<file path="src/rtl/dram_bank_timer_pkg.sv">
// Shared definitions for the DRAM bank timer: command codes, FSM states,
// default geometry/timing and small helpers.
package dram_bank_timer_pkg;

    typedef enum logic [1:0] {
        CMD_ACT = 2'b00,
        CMD_RD  = 2'b01,
        CMD_WR  = 2'b10,
        CMD_PRE = 2'b11
    } cmd_t;

    typedef enum logic [1:0] {
        ST_IDLE     = 2'b00,
        ST_EXEC     = 2'b01,
        ST_ACK      = 2'b10,
        ST_WAIT_LOW = 2'b11
    } state_t;

    localparam int DEF_NUM_OF_BANKS = 8;
    localparam int DEF_NUM_OF_ROWS  = 128;
    localparam int DEF_NUM_OF_COLS  = 8;
    localparam int DEF_T_RCD        = 3;
    localparam int DEF_T_RP         = 3;
    localparam int DEF_T_CAS        = 2;
    localparam int DEF_BURST_LEN    = 8;

    // Index width for a one-hot vector of n bits; a 1-bit vector still gets a 1-bit index.
    function automatic int idx_w(input int n);
        return (n > 1) ? $clog2(n) : 1;
    endfunction

    // Cycles spent in EXEC for a command; illegal commands are rejected after one cycle.
    function automatic int lat_load(input cmd_t c, input logic illegal, input int t_rcd,
                                    input int t_rp, input int t_cas, input int burst_len);
        if (illegal) return 1;
        case (c)
            CMD_ACT: return t_rcd;
            CMD_PRE: return t_rp;
            default: return t_cas + burst_len;
        endcase
    endfunction

endpackage

</file>
<file path="src/rtl/dram_bank_timer_if.sv">
// Command bus between a memory controller (master) and the bank timer (slave).
interface dram_bank_timer_if
    import dram_bank_timer_pkg::*;
#(
    parameter int NUM_OF_BANKS = DEF_NUM_OF_BANKS,
    parameter int NUM_OF_ROWS  = DEF_NUM_OF_ROWS,
    parameter int NUM_OF_COLS  = DEF_NUM_OF_COLS
) ();
    localparam int BW  = idx_w(NUM_OF_BANKS);
    localparam int RW  = idx_w(NUM_OF_ROWS);
    localparam int CLW = idx_w(NUM_OF_COLS);

    logic                    cmd_req;
    logic [1:0]              cmd;
    logic [NUM_OF_BANKS-1:0] bank_sel;
    logic [NUM_OF_ROWS-1:0]  row_sel;
    logic [NUM_OF_COLS-1:0]  col_sel;
    logic                    cmd_ack;
    logic                    cmd_err;
    logic [NUM_OF_BANKS-1:0] bank_open;
    logic                    busy;
    // Encoded address of the command in flight, for the column datapath.
    logic [BW-1:0]           addr_bank;
    logic [RW-1:0]           addr_row;
    logic [CLW-1:0]          addr_col;

    modport master (
        output cmd_req, cmd, bank_sel, row_sel, col_sel,
        input  cmd_ack, cmd_err, bank_open, busy, addr_bank, addr_row, addr_col
    );

    modport slave (
        input  cmd_req, cmd, bank_sel, row_sel, col_sel,
        output cmd_ack, cmd_err, bank_open, busy, addr_bank, addr_row, addr_col
    );

endinterface

</file>
<file path="src/rtl/dram_onehot_enc.sv">
// One-hot to binary encoder; o_valid is set only when exactly one bit is high.
module dram_onehot_enc
    import dram_bank_timer_pkg::*;
#(
    parameter int W  = 8,
    parameter int IW = idx_w(W)
) (
    input  logic [W-1:0]  i_vec,
    output logic [IW-1:0] o_idx,
    output logic          o_valid
);

    // OR of set-bit positions: exact for one-hot input, don't-care otherwise.
    always_comb begin
        o_idx = '0;
        for (int i = 0; i < W; i++) begin
            if (i_vec[i]) o_idx = o_idx | IW'(i);
        end
    end

    // Nonzero and a power of two means exactly one bit set.
    assign o_valid = (i_vec != '0) && ((i_vec & (i_vec - W'(1))) == '0);

endmodule

</file>
<file path="src/rtl/dram_bank_timer.sv">
// Per-bank open/closed tracking with ACT/RD/WR/PRE latency timing and a
// req/ack handshake that waits for the request to drop before re-arming.
module dram_bank_timer
    import dram_bank_timer_pkg::*;
#(
    parameter int NUM_OF_BANKS = DEF_NUM_OF_BANKS,
    parameter int NUM_OF_ROWS  = DEF_NUM_OF_ROWS,
    parameter int NUM_OF_COLS  = DEF_NUM_OF_COLS,
    parameter int T_RCD        = DEF_T_RCD,
    parameter int T_RP         = DEF_T_RP,
    parameter int T_CAS        = DEF_T_CAS,
    parameter int BURST_LEN    = DEF_BURST_LEN
) (
    input logic              clk,
    input logic              rst,
    dram_bank_timer_if.slave bus
);
    localparam int BW  = idx_w(NUM_OF_BANKS);
    localparam int RW  = idx_w(NUM_OF_ROWS);
    localparam int CLW = idx_w(NUM_OF_COLS);
    localparam int CW  = $clog2(T_CAS + BURST_LEN + 1);

    state_t                           r_state, w_state_nxt;
    cmd_t                             r_cmd, w_cmd;
    logic [BW-1:0]                    r_bank, w_bidx;
    logic [RW-1:0]                    r_row, w_ridx;
    logic [CLW-1:0]                   r_col, w_cidx;
    logic [CW-1:0]                    r_cnt, w_load;
    logic                             r_err, r_pre_all;
    logic                             w_bv, w_rv, w_cv;
    logic                             w_illegal, w_pre_all, w_sample, w_done;
    logic [NUM_OF_BANKS-1:0]          r_open;
    logic [NUM_OF_BANKS-1:0][RW-1:0]  r_rows;

    assign w_cmd = cmd_t'(bus.cmd);

    dram_onehot_enc #(.W(NUM_OF_BANKS), .IW(BW)) u_enc_bank (
        .i_vec(bus.bank_sel), .o_idx(w_bidx), .o_valid(w_bv));
    dram_onehot_enc #(.W(NUM_OF_ROWS), .IW(RW)) u_enc_row (
        .i_vec(bus.row_sel), .o_idx(w_ridx), .o_valid(w_rv));
    dram_onehot_enc #(.W(NUM_OF_COLS), .IW(CLW)) u_enc_col (
        .i_vec(bus.col_sel), .o_idx(w_cidx), .o_valid(w_cv));

    // Legality is decided at sample time: bank state only moves in the ACK cycle,
    // so it cannot change between sampling and completion.
    always_comb begin
        w_pre_all = (w_cmd == CMD_PRE) && (&bus.bank_sel);
        w_illegal = 1'b0;
        case (w_cmd)
            CMD_ACT:        w_illegal = !w_bv || !w_rv || r_open[w_bidx];
            CMD_RD, CMD_WR: w_illegal = !w_bv || !w_rv || !w_cv || !r_open[w_bidx] ||
                                        (r_rows[w_bidx] != w_ridx);
            default:        w_illegal = !w_pre_all && !w_bv;
        endcase
    end

    assign w_load = CW'(lat_load(w_cmd, w_illegal, T_RCD, T_RP, T_CAS, BURST_LEN));

    // State register.
    always_ff @(posedge clk or posedge rst) begin
        if (rst) r_state <= ST_IDLE;
        else     r_state <= w_state_nxt;
    end

    // Next-state and handshake outputs.
    always_comb begin
        w_state_nxt = r_state;
        w_sample    = 1'b0;
        w_done      = 1'b0;
        case (r_state)
            ST_IDLE: begin
                if (bus.cmd_req) begin
                    w_sample    = 1'b1;
                    w_state_nxt = ST_EXEC;
                end
            end
            ST_EXEC: begin
                if (r_cnt == CW'(1)) begin
                    w_done      = 1'b1;
                    w_state_nxt = ST_ACK;
                end
            end
            ST_ACK:      w_state_nxt = ST_WAIT_LOW;
            ST_WAIT_LOW: if (!bus.cmd_req) w_state_nxt = ST_IDLE;
            default:     w_state_nxt = ST_IDLE;
        endcase
        bus.cmd_ack = (r_state == ST_ACK);
        bus.cmd_err = (r_state == ST_ACK) && r_err;
        bus.busy    = (r_state != ST_IDLE);
    end

    // Command latch, latency counter and bank state; bank updates land on the
    // edge into ACK so bank_open already reflects the command while ack is high.
    always_ff @(posedge clk or posedge rst) begin
        if (rst) begin
            r_cmd     <= CMD_ACT;
            r_bank    <= '0;
            r_row     <= '0;
            r_col     <= '0;
            r_cnt     <= '0;
            r_err     <= 1'b0;
            r_pre_all <= 1'b0;
            r_open    <= '0;
            r_rows    <= '0;
        end else begin
            if (w_sample) begin
                r_cmd     <= w_cmd;
                r_bank    <= w_bidx;
                r_row     <= w_ridx;
                r_col     <= w_cidx;
                r_cnt     <= w_load;
                r_err     <= w_illegal;
                r_pre_all <= w_pre_all;
            end else if (r_state == ST_EXEC && r_cnt != CW'(1)) begin
                r_cnt <= r_cnt - CW'(1);
            end
            if (w_done && !r_err) begin
                case (r_cmd)
                    CMD_ACT: begin
                        r_open[r_bank] <= 1'b1;
                        r_rows[r_bank] <= r_row;
                    end
                    CMD_PRE: begin
                        if (r_pre_all) r_open <= '0;
                        else           r_open[r_bank] <= 1'b0;
                    end
                    default: ;
                endcase
            end
        end
    end

    assign bus.bank_open = r_open;
    assign bus.addr_bank = r_bank;
    assign bus.addr_row  = r_row;
    assign bus.addr_col  = r_col;

endmodule

</file>
<file path="src/flat_wrapper.sv">
// flat-port wrapper written by rule: the top's interface ports become plain ports
module dram_bank_timer_flat import dram_bank_timer_pkg::*;
#(
    parameter int NUM_OF_BANKS = DEF_NUM_OF_BANKS,
    parameter int NUM_OF_ROWS  = DEF_NUM_OF_ROWS,
    parameter int NUM_OF_COLS  = DEF_NUM_OF_COLS,
    parameter int T_RCD        = DEF_T_RCD,
    parameter int T_RP         = DEF_T_RP,
    parameter int T_CAS        = DEF_T_CAS,
    parameter int BURST_LEN    = DEF_BURST_LEN
)
  (clk, rst, bus_cmd_req, bus_cmd, bus_bank_sel, bus_row_sel, bus_col_sel, bus_cmd_ack, bus_cmd_err, bus_bank_open, bus_busy, bus_addr_bank, bus_addr_row, bus_addr_col);
  dram_bank_timer_if #(.NUM_OF_BANKS(NUM_OF_BANKS), .NUM_OF_ROWS(NUM_OF_ROWS), .NUM_OF_COLS(NUM_OF_COLS)) bus_i ();
  input logic clk;
  input logic rst;
  input wire logic [$bits(bus_i.cmd_req)-1:0] bus_cmd_req;
  input wire logic [$bits(bus_i.cmd)-1:0] bus_cmd;
  input wire logic [$bits(bus_i.bank_sel)-1:0] bus_bank_sel;
  input wire logic [$bits(bus_i.row_sel)-1:0] bus_row_sel;
  input wire logic [$bits(bus_i.col_sel)-1:0] bus_col_sel;
  output wire logic [$bits(bus_i.cmd_ack)-1:0] bus_cmd_ack;
  output wire logic [$bits(bus_i.cmd_err)-1:0] bus_cmd_err;
  output wire logic [$bits(bus_i.bank_open)-1:0] bus_bank_open;
  output wire logic [$bits(bus_i.busy)-1:0] bus_busy;
  output wire logic [$bits(bus_i.addr_bank)-1:0] bus_addr_bank;
  output wire logic [$bits(bus_i.addr_row)-1:0] bus_addr_row;
  output wire logic [$bits(bus_i.addr_col)-1:0] bus_addr_col;
  assign bus_i.cmd_req = bus_cmd_req;
  assign bus_i.cmd = bus_cmd;
  assign bus_i.bank_sel = bus_bank_sel;
  assign bus_i.row_sel = bus_row_sel;
  assign bus_i.col_sel = bus_col_sel;
  assign bus_cmd_ack = bus_i.cmd_ack;
  assign bus_cmd_err = bus_i.cmd_err;
  assign bus_bank_open = bus_i.bank_open;
  assign bus_busy = bus_i.busy;
  assign bus_addr_bank = bus_i.addr_bank;
  assign bus_addr_row = bus_i.addr_row;
  assign bus_addr_col = bus_i.addr_col;
  dram_bank_timer #(.NUM_OF_BANKS(NUM_OF_BANKS), .NUM_OF_ROWS(NUM_OF_ROWS), .NUM_OF_COLS(NUM_OF_COLS), .T_RCD(T_RCD), .T_RP(T_RP), .T_CAS(T_CAS), .BURST_LEN(BURST_LEN)) u_core (.clk(clk), .rst(rst), .bus(bus_i));
endmodule
</file>
<file path="config.mk">
export PLATFORM = ihp-sg13g2
export DESIGN_NAME = dram_bank_timer_flat
export DESIGN_NICKNAME = d
export VERILOG_FILES = /design/src/rtl/dram_bank_timer_pkg.sv /design/src/rtl/dram_bank_timer_if.sv /design/src/rtl/dram_onehot_enc.sv /design/src/rtl/dram_bank_timer.sv /design/src/flat_wrapper.sv
export SDC_FILE = /design/constraint.sdc
export NUM_CORES = 1
export LEC_CHECK = 0
export ABC_CLOCK_PERIOD_IN_PS = 5500
export BUFFER_PORTS_ARGS = -buffer_cell sg13g2_buf_2
export CAP_MARGIN = 20
export CORE_MARGIN = 20
export CORE_UTILIZATION = 40
export DETAILED_ROUTE_END_ITERATION = 12
export HOLD_SLACK_MARGIN = 0.15
export PLACE_DENSITY = 0.66
export RECOVER_POWER = 100
export SYNTH_ARGS = -nofsm -noshare
export SYNTH_HDL_FRONTEND = slang
export SYNTH_SLANG_ARGS = --single-unit
</file>
<file path="constraint.sdc">
create_clock -name clk -period 5.5 [get_ports clk]
set_clock_uncertainty 0.2 [all_clocks]
set_input_delay 1.1 -clock clk [delete_from_list [all_inputs] [get_ports clk]]
set_output_delay 1.1 -clock clk [all_outputs]
set_load 0.01 [all_outputs]
</file>
==> key figures, run 1 <==
Status
  – Outcome: complete, but fails checks
  – Failing checks: max-fanout violations

Logic synthesis
  – Cell accounting for the most synthesized area: dfrbpq_1
  – Ranking of synthesized cells by area: dfrbpq_1, mux2_1, nor4_1, mux4_1, buf_1
  – Syn avg cell area: approximately 14 um^2
  – Sequential fraction of the synthesis area: between 30 and 40%
  – Synthesized Nets: about 1100
  – Yosys warns: 1
  – Cell area after synthesis: 13300 um^2
  – Synth top area share: 32.1%
  – Main synth FF type: dfrbpq_1
  – Mapped Cells: 916
  – Netlist cell types: 34
  – FF+latch count, synth: 87

Detailed routing
  – Final WL: between 40000 and 50000 um
  – Number of remaining DRC errors: 0
  – First DRT Iteration DRCs: around 850
  – Avg WL per Cell: approximately 38 um
  – 1st-pass router iterations: 6
  – Routed via count: approximately 8400
  – Post-DRT Antenna Nets: 0
  – Routed vias/inst: about 7.3

Critical path
  – Crit path DAT: ~4200 ps
  – WS Path Type: input pin to register
  – CP dominant cell by count: nor4_1
  – Slowest-stage cell, CP: nand3_1
  – Worst-path fanout max: 8
  – Max incr delay on CP: roughly 550 ps
  – CP Data Required Time: 5480 ps
  – RR Startpoint: u_core.r_state[1]
  – Reg2reg path depth: 9
  – Crit path capture type: register
  – Ordered list of cells on the worst path: buf_1 > nor4_1 > nand3_1 > buf_1 > nor4_1 > a21oi_1 > nor4_1 > and4_1 > nand4_1 > nor3_1 > and4_1 > a21o_1
  – Buf/Inv on CP: 2
  – Family with the most delay on the worst path: simple AND/OR/NAND/NOR gates
  – R2r setup slk: ~3000 ps
  – Worst r2r dst: u_core.r_rows[33]
  – Critical path launch point type: input pin

STA
  – RSZ-0062 raised after global routing: no
  – Minimum clock period: about 4200 ps
  – Max Freq: ~240 MHz
  – Fin. Hold Viols: 0
  – Slew Limit Fails: 0
  – Max transition margin: around 67%
  – Least-Margin Pin Slew: ~840 ps
  – # setup viols final: 0
  – Post-route setup TNS: 0 ps
  – Max-fanout violation count: 1
  – Period utilisation layout: ~77%

CTS
  – Num CTS Buffers: 17
  – Clk root buf: buf_8
  – CTS H-tree lvls: 4
  – Worst skew pair latency: around 290 ps
  – Cts hold-fix bufs: 72
  – Register clock-pin slew on the reported worst setup and hold paths: roughly 30 ps
  – Clock sink total: 87
  – CTS max path bufs: 2
  – TritonCTS clock tree: done
  – Post-CTS Setup Repair Bufs: 0
  – Cts repair resizes: 0

GRT
  – First-pass GRT wire length: between 60000 and 70000 um
  – Aggregate global-route resource usage: a little under an eighth
  – Largest net degree at the start of global routing: 17
  – Antenna violations before repair: 0
  – Vias in the first global route: approximately 8400
  – Gr ovfl total: 0

Power and ir drop
  – LEAKAGE: approximately 1100 nW
  – Pwr Total: between 2 and 2.5 mW
  – Power per cell area: roughly 150 nW/um^2
  – Maximum vdd drop: about 2.8 mV

Hold path
  – Hold path start: u_core.bus.bank_open[2]
  – Hold path endpoint: u_core.bus.bank_open[2]
  – Tightest Hold Check Type: register to register
  – WHS Path Cells: 2

Floorplan
  – Site Rows: 47
  – Die width: 222 um
  – Die H: 222 um
  – Die area: 49300 um^2
  – I/O pin cnt: 173
  – Starting Density: between 40% and 50%
  – Num tapcells: 0
  – Core footprint: ~32000 um^2

Layout
  – ANT cells: 0
  – Area grow syn2layout: 23.0%
  – Core Util, Final: between 50% and 60%
  – Nets: around 1300
  – Layout cell share with drive strength beyond 1: between 10% and 20%

Placed design
  – DP HPWL: 34400 um
  – Gpl congestion: ~0.67
  – Port bufs: 172

Job
  – MaxCap Viol Count: 0
## cell usage after synthesis, types with 9 or more instances
cell type and instances:
a21o_1 14, a21oi_1 40, a221oi_1 13, a22oi_1 21, and2_1 15, and4_1 19
buf_1 70, buf_2 9, dfrbpq_1 87, inv_1 47, mux2_1 76, mux4_1 16
nand2_1 59, nand2b_1 13, nand3_1 36, nand4_1 35, nor2_1 66, nor2b_1 12
nor3_1 55, nor4_1 76, nor4_2 13, o21ai_1 53, or2_1 24, or3_1 9
or4_1 14
## layout make-up
| cell class | instances | area [um^2] |
|---|---|---|
| multi-input combinational | 698 | 8050 |
| clock buffer | 17 | 749 |
| fill | 1937 | 16000 |
| clock inverter | 9 | 49.0 |
| timing repair buffer | 283 | 2960 |
| sequential | 87 | 4260 |
| inverter | 47 | 256 |
## worst min-delay path, stage by stage, from the launching register on
cell	delay, ps
dfrbpq_1	200
o21ai_1	60
nand2_1	50
## per-layer routing
layer   global-route usage [%]  wire length (um)
Metal2                    26.9             19500
Metal3                    19.4             19800
Metal4                   0.449              3160
Metal5                   0.485               785
## power breakdown
| part | total [mW] | internal [mW] | switching [mW] |
|---|---|---|---|
| Sequential | 1.15 | 1.08 | 0.0717 |
| Combinational | 0.603 | 0.341 | 0.262 |
| Clock | 0.644 | 0.440 | 0.203 |
| Total | 2.40 | 1.86 | 0.537 |
## worst max-delay path by stage
stage / startpoint / endpoint / cells past startpoint
floorplan: bus_bank_sel[7] / u_core.r_cnt[1] / 13
global placement: bus_row_sel[3] / u_core.r_cnt[3] / 12
detailed placement: bus_row_sel[3] / u_core.r_cnt[3] / 12
CTS: bus_row_sel[3] / u_core.r_cnt[3] / 12
global route: bus_row_sel[3] / u_core.r_cnt[3] / 12
finish: bus_row_sel[3] / u_core.r_cnt[3] / 12
## sequential cells by signal, indices dropped and copies added, names as in the netlist
register / cells
u_core.r_rows: 56
u_core.bus.bank_open: 8
u_core.bus.addr_col: 3
u_core.r_cnt: 4
u_core.bus.addr_row: 7
u_core.r_state: 2
u_core.r_err: 1
u_core.bus.addr_bank: 3
u_core.r_cmd: 2
u_core.r_pre_all: 1
## stage by stage
step                hold slack (ps)  setup WS [ps]  instance area, um^2  cells
detailed placement             80.4           1500                14400   1043
CTS                             153           1830                16400   1141
global route                    161           1110                16300   1141
global placement               74.3           1420                14400   1043
floorplan                      79.8           2270                13300    916
finish                          149           1260                16300   1141
## logic make-up after synthesis
group,Yosys count,synth area share (%)
multiplexers,92,15.0
AO/OA/AOI/OAI,142,10.9
flip-flops,87,32.1
XOR/XNOR,4,0.438
AND/OR/NAND/NOR,460,34.5
buffers and inverters,131,6.99
## cell usage in the layout, fill, tap and decap left out
cell type and count:
nand4_1 35, nand3_1 36, xnor2_1 1, nor3_1 55
and4_1 19, buf_1 72, o21ai_1 53, xor2_1 3
dfrbpq_1 87, inv_1 56, nand2_1 59, nand2_2 1
nor3_2 2, nand3b_1 6, and2_1 15, nor4_1 79
mux4_1 16, mux2_1 76, and3_1 5, a22oi_1 21
a21oi_1 40, a221oi_1 13, a21o_2 1, buf_16 16
dlygate4sd3_1 72, buf_2 139, nor2_1 66, nand2b_1 13
or2_1 24, buf_8 1, nor2b_1 12, nor4_2 10
or4_1 14, a21o_1 14, or3_1 9
(Power assumes the default switching activity.)
==> run 2: changes to the inputs <==
- ABC_AREA: unset -> 1
- ABC_CLOCK_PERIOD_IN_PS: 5500 -> 3600
- PLACE_DENSITY: 0.66 -> 0.69
- clock period: 5.5 -> 3.6 ns (I/O delays scaled with it)
==> key figures, run 2 <==
Detailed routing
  – Post-DRT Antenna Nets: 0
  – 1st-pass router iterations: 8
  – Routed via count: 10200
  – Final WL: 43800 um
  – Routed vias/inst: 5.92
  – Avg WL per Cell: ~25 um
  – Number of remaining DRC errors: 0
  – First DRT Iteration DRCs: about 810

Floorplan
  – Die width: 218 um
  – Site Rows: 46
  – Core footprint: 31000 um^2
  – I/O pin cnt: 173
  – Die H: around 220 um
  – Num tapcells: 0
  – Die area: around 48000 um^2
  – Starting Density: 41.1%

Layout
  – Most frequent cells in the layout: buf_1, nand2_1, inv_1
  – Most common cell after layout, fill and taps aside: buf_1
  – Final instance area: ~19000 um^2
  – Reg with most FFs: u_core.r_rows
  – Layout cell share with drive strength beyond 1: about an eighth
  – ANT cells: 0
  – Max reg flops: 56
  – Area grow syn2layout: 50.0%
  – Core Util, Final: slightly above 60%
  – Nets: between 1500 and 2000

GRT
  – Antenna violations before repair: 0
  – Aggregate global-route resource usage: around 12%
  – First-pass GRT wire length: 66900 um
  – Gr ovfl total: 0
  – Vias in the first global route: between 10000 and 15000
  – Largest net degree at the start of global routing: 17

STA
  – # setup viols final: 4
  – Max-fanout violation count: 1
  – Period utilisation layout: 132%
  – Max transition margin: between 80% and 90%
  – Max Freq: between 200 and 250 MHz
  – Fin worst setup slack: -1160 ps
  – Fin. Hold Viols: 0
  – Least-Margin Pin Slew: 431 ps
  – RSZ-0062 raised after global routing: yes
  – Minimum clock period: 4760 ps
  – Slew Limit Fails: 0

Placed design
  – DP HPWL: around 35000 um
  – Gpl congestion: ~0.63
  – Port bufs: 172
  – Post-DP Area: 16500 um^2

Critical path
  – RR Startpoint: u_core.r_cnt[1]
  – Crit path DAT: approximately 4700 ps
  – R2r setup slk: around 1400 ps
  – Max incr delay on CP: 190 ps
  – CP dominant cell by count: nand4_1
  – Worst r2r dst: u_core.r_rows[10]
  – Reg2reg path depth: 12
  – Worst-path fanout max: 3
  – WS Path Type: input pin to register
  – Family with the most delay on the worst path: simple AND/OR/NAND/NOR gates
  – Critical path launch point type: input pin
  – Buf/Inv on CP: 5
  – Crit path capture type: register
  – CP Data Required Time: about 3600 ps
  – Slowest-stage cell, CP: nand4_1

Hold path
  – Hold path endpoint: u_core.r_cmd[1]
  – WHS Path Cells: 1
  – Tightest Hold Check Type: register to register
  – Hold path start: u_core.r_cmd[1]

Status
  – Outcome: complete, but fails checks
  – Failing checks: max-fanout violations, negative setup slack

Power and ir drop
  – Psw: approximately 0.83 mW
  – Sw frac: about a quarter
  – Clock share of power: between 20% and 30%
  – LEAKAGE: around 850 nW
  – Power per cell area: about 180 nW/um^2
  – Logic pwr share: 25.5%
  – Internal power: 2.67 mW
  – Sequential power share: roughly 47%
  – Maximum vdd drop: 6.43 mV

Logic synthesis
  – FF+latch count, synth: 87
  – Top cells by count, synth: nand2_1, inv_1, nor2_1
  – Mapped Cells: about 1100
  – Cell area after synthesis: 12700 um^2
  – Syn avg cell area: between 10 and 15 um^2
  – Cell accounting for the most synthesized area: dfrbpq_1
  – Most common cell in the netlist: nand2_1
  – Yosys warns: 1
  – Netlist cell types: 35
  – Main synth FF type: dfrbpq_1
  – Sequential fraction of the synthesis area: between 30% and 40%
  – Synthesized Nets: around 1200
  – Synth top area share: between 30% and 40%
  – Ranking of synthesized cells by area: dfrbpq_1, nand2_1, nor2_1, o21ai_1, inv_1

CTS
  – Worst skew pair latency: roughly 300 ps
  – Clk root buf: buf_8
  – TritonCTS clock tree: done
  – CTS H-tree lvls: 4
  – Register clock-pin slew on the reported worst setup and hold paths: 30 ps
  – Num CTS Buffers: 17
  – Clock sink total: 87
  – CTS max path bufs: 2

Job
  – MaxCap Viol Count: 0
## run 2: cell count changes after synthesis, sizes merged, moves of 16 or more
cell	change
nand2	+150
inv	+97
mux2	-74
nor2	+68
buf	-55
nand3	+49
nand2b	+46
nor4	-43
o21ai	+41
and4	-18
or2	-17
mux4	-16
## run 2: logic make-up after synthesis
| logic type | after synthesis | synth area share (%) |
|---|---|---|
| AND/OR/NAND/NOR | 656 | 44.3 |
| XOR/XNOR | 6 | 0.685 |
| flip-flops | 87 | 33.5 |
| AO/OA/AOI/OAI | 174 | 12.9 |
| buffers and inverters | 173 | 8.30 |
| multiplexers | 2 | 0.285 |
## run 2: metal layers
| layer | share of wire (%) | routed length (um) | vias to the layer above | track usage (%) |
|---|---|---|---|---|
| Metal1 | - | - | 5019 | - |
| Metal2 | 47 | 20800 | 4598 | 30.2 |
| Metal3 | 42 | 18500 | 592 | 18.4 |
| Metal4 | 10 | 4550 | 8 | 1.74 |
| Metal5 | 0.078 | 34 | - | 0 |
## run 2: how the worst max path moves through the flow
stage	from	to	cells after the start
finish	bus_row_sel[20]	u_core.r_cnt[0]	36
global route	bus_row_sel[20]	u_core.r_cnt[0]	36
CTS	bus_row_sel[0]	u_core.r_cnt[0]	35
detailed placement	bus_row_sel[21]	u_core.r_cnt[0]	35
global placement	bus_row_sel[21]	u_core.r_cnt[0]	35
floorplan	bus_row_sel[2]	u_core.r_cnt[0]	34
## run 2: cell type report
type                       count  area (um^2)
timing repair buffer         630         5740
clock inverter                 9         49.0
clock buffer                  17          749
inverter                     144          824
fill                        1750        11900
multi-input combinational    838         7460
sequential                    87         4260
## run 2: per-stage QoR
step                power, mW  TNS, ps  cells  hold WS (ps)  worst slack (ps)
finish                   3.51    -4520   1725           153             -1160
global route             3.65    -5980   1725           177             -1520
CTS                      3.51    -3070   1733           155              -771
detailed placement       2.36    -4550   1574          79.5             -1160
global placement         2.34    -4100   1574          75.2             -1040
floorplan                2.04    -4580   1098          65.7             -1160
## run 2: timing repair
| action | 4_1_cts | 5_1_grt |
|---|---|---|
| setup buffers | 55 | 7 |
| gates resized for setup | 26 | 8 |
| setup endpoints to repair | 4 | 5 |
| endpoints found under the hold margin | 77 | 0 |
| hold buffers | 78 | 0 |
| pin swaps | 6 | 9 |
## run 2: power by group through the flow
stage / clock network, mW / registers, mW / logic (mW)
2_1_floorplan: 0 / 1.64 / 0.401
3_3_place_gp: 0 / 1.65 / 0.697
3_5_place_dp: 0 / 1.65 / 0.710
4_1_cts: 0.987 / 1.63 / 0.892
5_1_grt: 1.03 / 1.65 / 0.975
6_report: 0.980 / 1.63 / 0.893
==> run 3: changes to the inputs <==
- ABC_CLOCK_PERIOD_IN_PS: 3600 -> 5210
- PLACE_DENSITY: 0.69 -> 0.66
- clock period: 3.6 -> 5.21 ns (I/O delays scaled with it)
==> key figures, run 3 (synthesis results as in run 2) <==
Status
  – Outcome: complete, but fails checks
  – Failing checks: max-fanout violations

Placed design
  – Pre-CTS setup slack: -158 ps
  – DP HPWL: between 30000 and 40000 um
  – Gpl congestion: between 0.6 and 0.7
  – Port bufs: around 170
  – Post-DP Area: about 15000 um^2

STA
  – Fin. Hold Viols: 0
  – Max-fanout violation count: 1
  – Period utilisation layout: 98.4%
  – RSZ-0062 raised after global routing: yes
  – Max transition margin: between 80 and 90%
  – Minimum clock period: slightly above 5000 ps
  – Fin worst setup slack: between 80 and 90 ps
  – Slew Limit Fails: 0
  – # setup viols final: 0
  – Least-Margin Pin Slew: about 470 ps
  – Max Freq: between 150 and 200 MHz

GRT
  – Antenna violations before repair: 0
  – Gr ovfl total: 0
  – Largest net degree at the start of global routing: 17
  – Vias in the first global route: 8745
  – Aggregate global-route resource usage: approximately 11%
  – First-pass GRT wire length: a little under 60000 um

Layout
  – Layout cell share with drive strength beyond 1: between 10% and 20%
  – Area grow syn2layout: 32.8%
  – Final instance area: ~17000 um^2
  – ANT cells: 0
  – Nets: about 1600
  – Reg with most FFs: u_core.r_rows
  – Most common cell after layout, fill and taps aside: nand2_1
  – Max reg flops: between 50 and 60
  – Most frequent cells in the layout: nand2_1, inv_1, buf_2

Critical path
  – Reg2reg path depth: 14
  – CP Data Required Time: 5190 ps
  – CP dominant cell by count: nand4_1
  – R2r setup slk: 3020 ps
  – CP startpoint: bus_row_sel[21]
  – Worst-path fanout max: 4
  – RR Startpoint: u_core.bus.bank_open[5]
  – Critical path launch point type: input pin
  – WS Path Type: input pin to register
  – Max incr delay on CP: around 200 ps
  – Worst r2r dst: u_core.r_cnt[0]
  – Crit path capture type: register
  – Crit path DAT: between 5000 and 6000 ps
  – Critical Path End: u_core.r_cnt[0]
  – Slowest-stage cell, CP: nand4_1

Detailed routing
  – Post-DRT Antenna Nets: 0
  – Number of remaining DRC errors: 0
  – Final WL: roughly 40000 um
  – Routed via count: around 9000
  – Highest Signal Layer: Metal4
  – Routed vias/inst: about 6.3
  – 1st-pass router iterations: 5
  – Avg WL per Cell: roughly 28 um
  – Routed wl Metal4: around 3600 um
  – Routed wl Metal3: between 15000 and 20000 um
  – First DRT Iteration DRCs: 611
  – Metal2 WL: about 19000 um

CTS
  – Worst skew pair latency: approximately 300 ps
  – Clk root buf: buf_8
  – CTS H-tree lvls: 4
  – Clock sink total: between 80 and 90
  – TritonCTS clock tree: done
  – Num CTS Buffers: 17
  – CTS max path bufs: 2
  – Register clock-pin slew on the reported worst setup and hold paths: approximately 30 ps

Floorplan
  – I/O pin cnt: 173
  – Die area: around 48000 um^2
  – Die H: between 200 and 250 um
  – Core footprint: slightly above 30000 um^2
  – Starting Density: between 40% and 50%
  – Die width: roughly 220 um
  – Num tapcells: 0
  – Site Rows: 46

Power and ir drop
  – LEAKAGE: 957 nW
  – Maximum vdd drop: around 5 mV
  – Power per cell area: approximately 140 nW/um^2

Hold path
  – Tightest Hold Check Type: register to register

Job
  – MaxCap Viol Count: 0
[run 3: changes by cell type in the layout (fill, tap and decap cells not counted), moves of 2 or more]
| cell | previous run | this run |
|---|---|---|
| inv_8 | 2 | 0 |
| buf_1 | 404 | 121 |
| buf_16 | 20 | 17 |
| inv_1 | 147 | 150 |
| buf_2 | 140 | 144 |
| nor3_1 | 40 | 36 |
| nor3_2 | 8 | 12 |
[run 3: through the flow]
stage                     TNS, ps  power [mW]  cells  hold slack (ps)  util [%]
after global routing         -569        2.48   1442              168      54.6
after detailed placement     -557        1.60   1314             78.7      47.0
final                           0        2.38   1442              149      54.6
after CTS                       0        2.38   1418              161      53.7
after floorplan                 0        1.41   1098             65.7         -
after global placement          0        1.59   1314             75.6      47.0
[run 3: critical path: cells and delay by family]
| kind | cells | cell delay [ps] |
|---|---|---|
| and+or+nand+nor | 30 | 3520 |
| buffers and inverters | 5 | 470 |
| AOI/OAI and AO/OA | 1 | 80 |
[run 3: layout make-up]
cell class	instances	area (um^2)
Clock buffer	17	749
Multi-Input combinational cell	838	7480
Fill cell	1877	14100
Inverter	144	793
Timing Repair Buffer	347	3570
Clock inverter	9	49.0
Sequential cell	87	4260
[run 3: worst min path at each step]
stage | start | to | cells after the start
after global placement | u_core.r_rows[7] | u_core.r_rows[7] | 2
after global routing | u_core.bus.addr_row[4] | u_core.bus.addr_row[4] | 2
after detailed placement | u_core.r_rows[7] | u_core.r_rows[7] | 2
after floorplan | u_core.r_rows[0] | u_core.r_rows[0] | 2
after CTS | u_core.bus.addr_row[4] | u_core.bus.addr_row[4] | 2
final | u_core.bus.addr_row[4] | u_core.bus.addr_row[4] | 2
[run 3: layer usage]
metal	vias up	GRT usage [%]
Metal3	440	16.5
Metal4	0	0.812
Metal5	-	0
Metal2	4144	27.1
Metal1	4430	-
[run 3: what timing repair did]
item,4_1_cts,5_1_grt
endpoints found under the hold margin,78,0
setup buffers,0,24
resized for setup,0,20
endpoints found under the setup margin,0,4
hold buffers,78,0
[run 3: power breakdown]
part | switching [mW] | total [mW] | internal [mW]
Sequential | 0.0509 | 1.13 | 1.08
Combinational | 0.295 | 0.576 | 0.280
Clock | 0.211 | 0.676 | 0.464
Total | 0.557 | 2.38 | 1.82
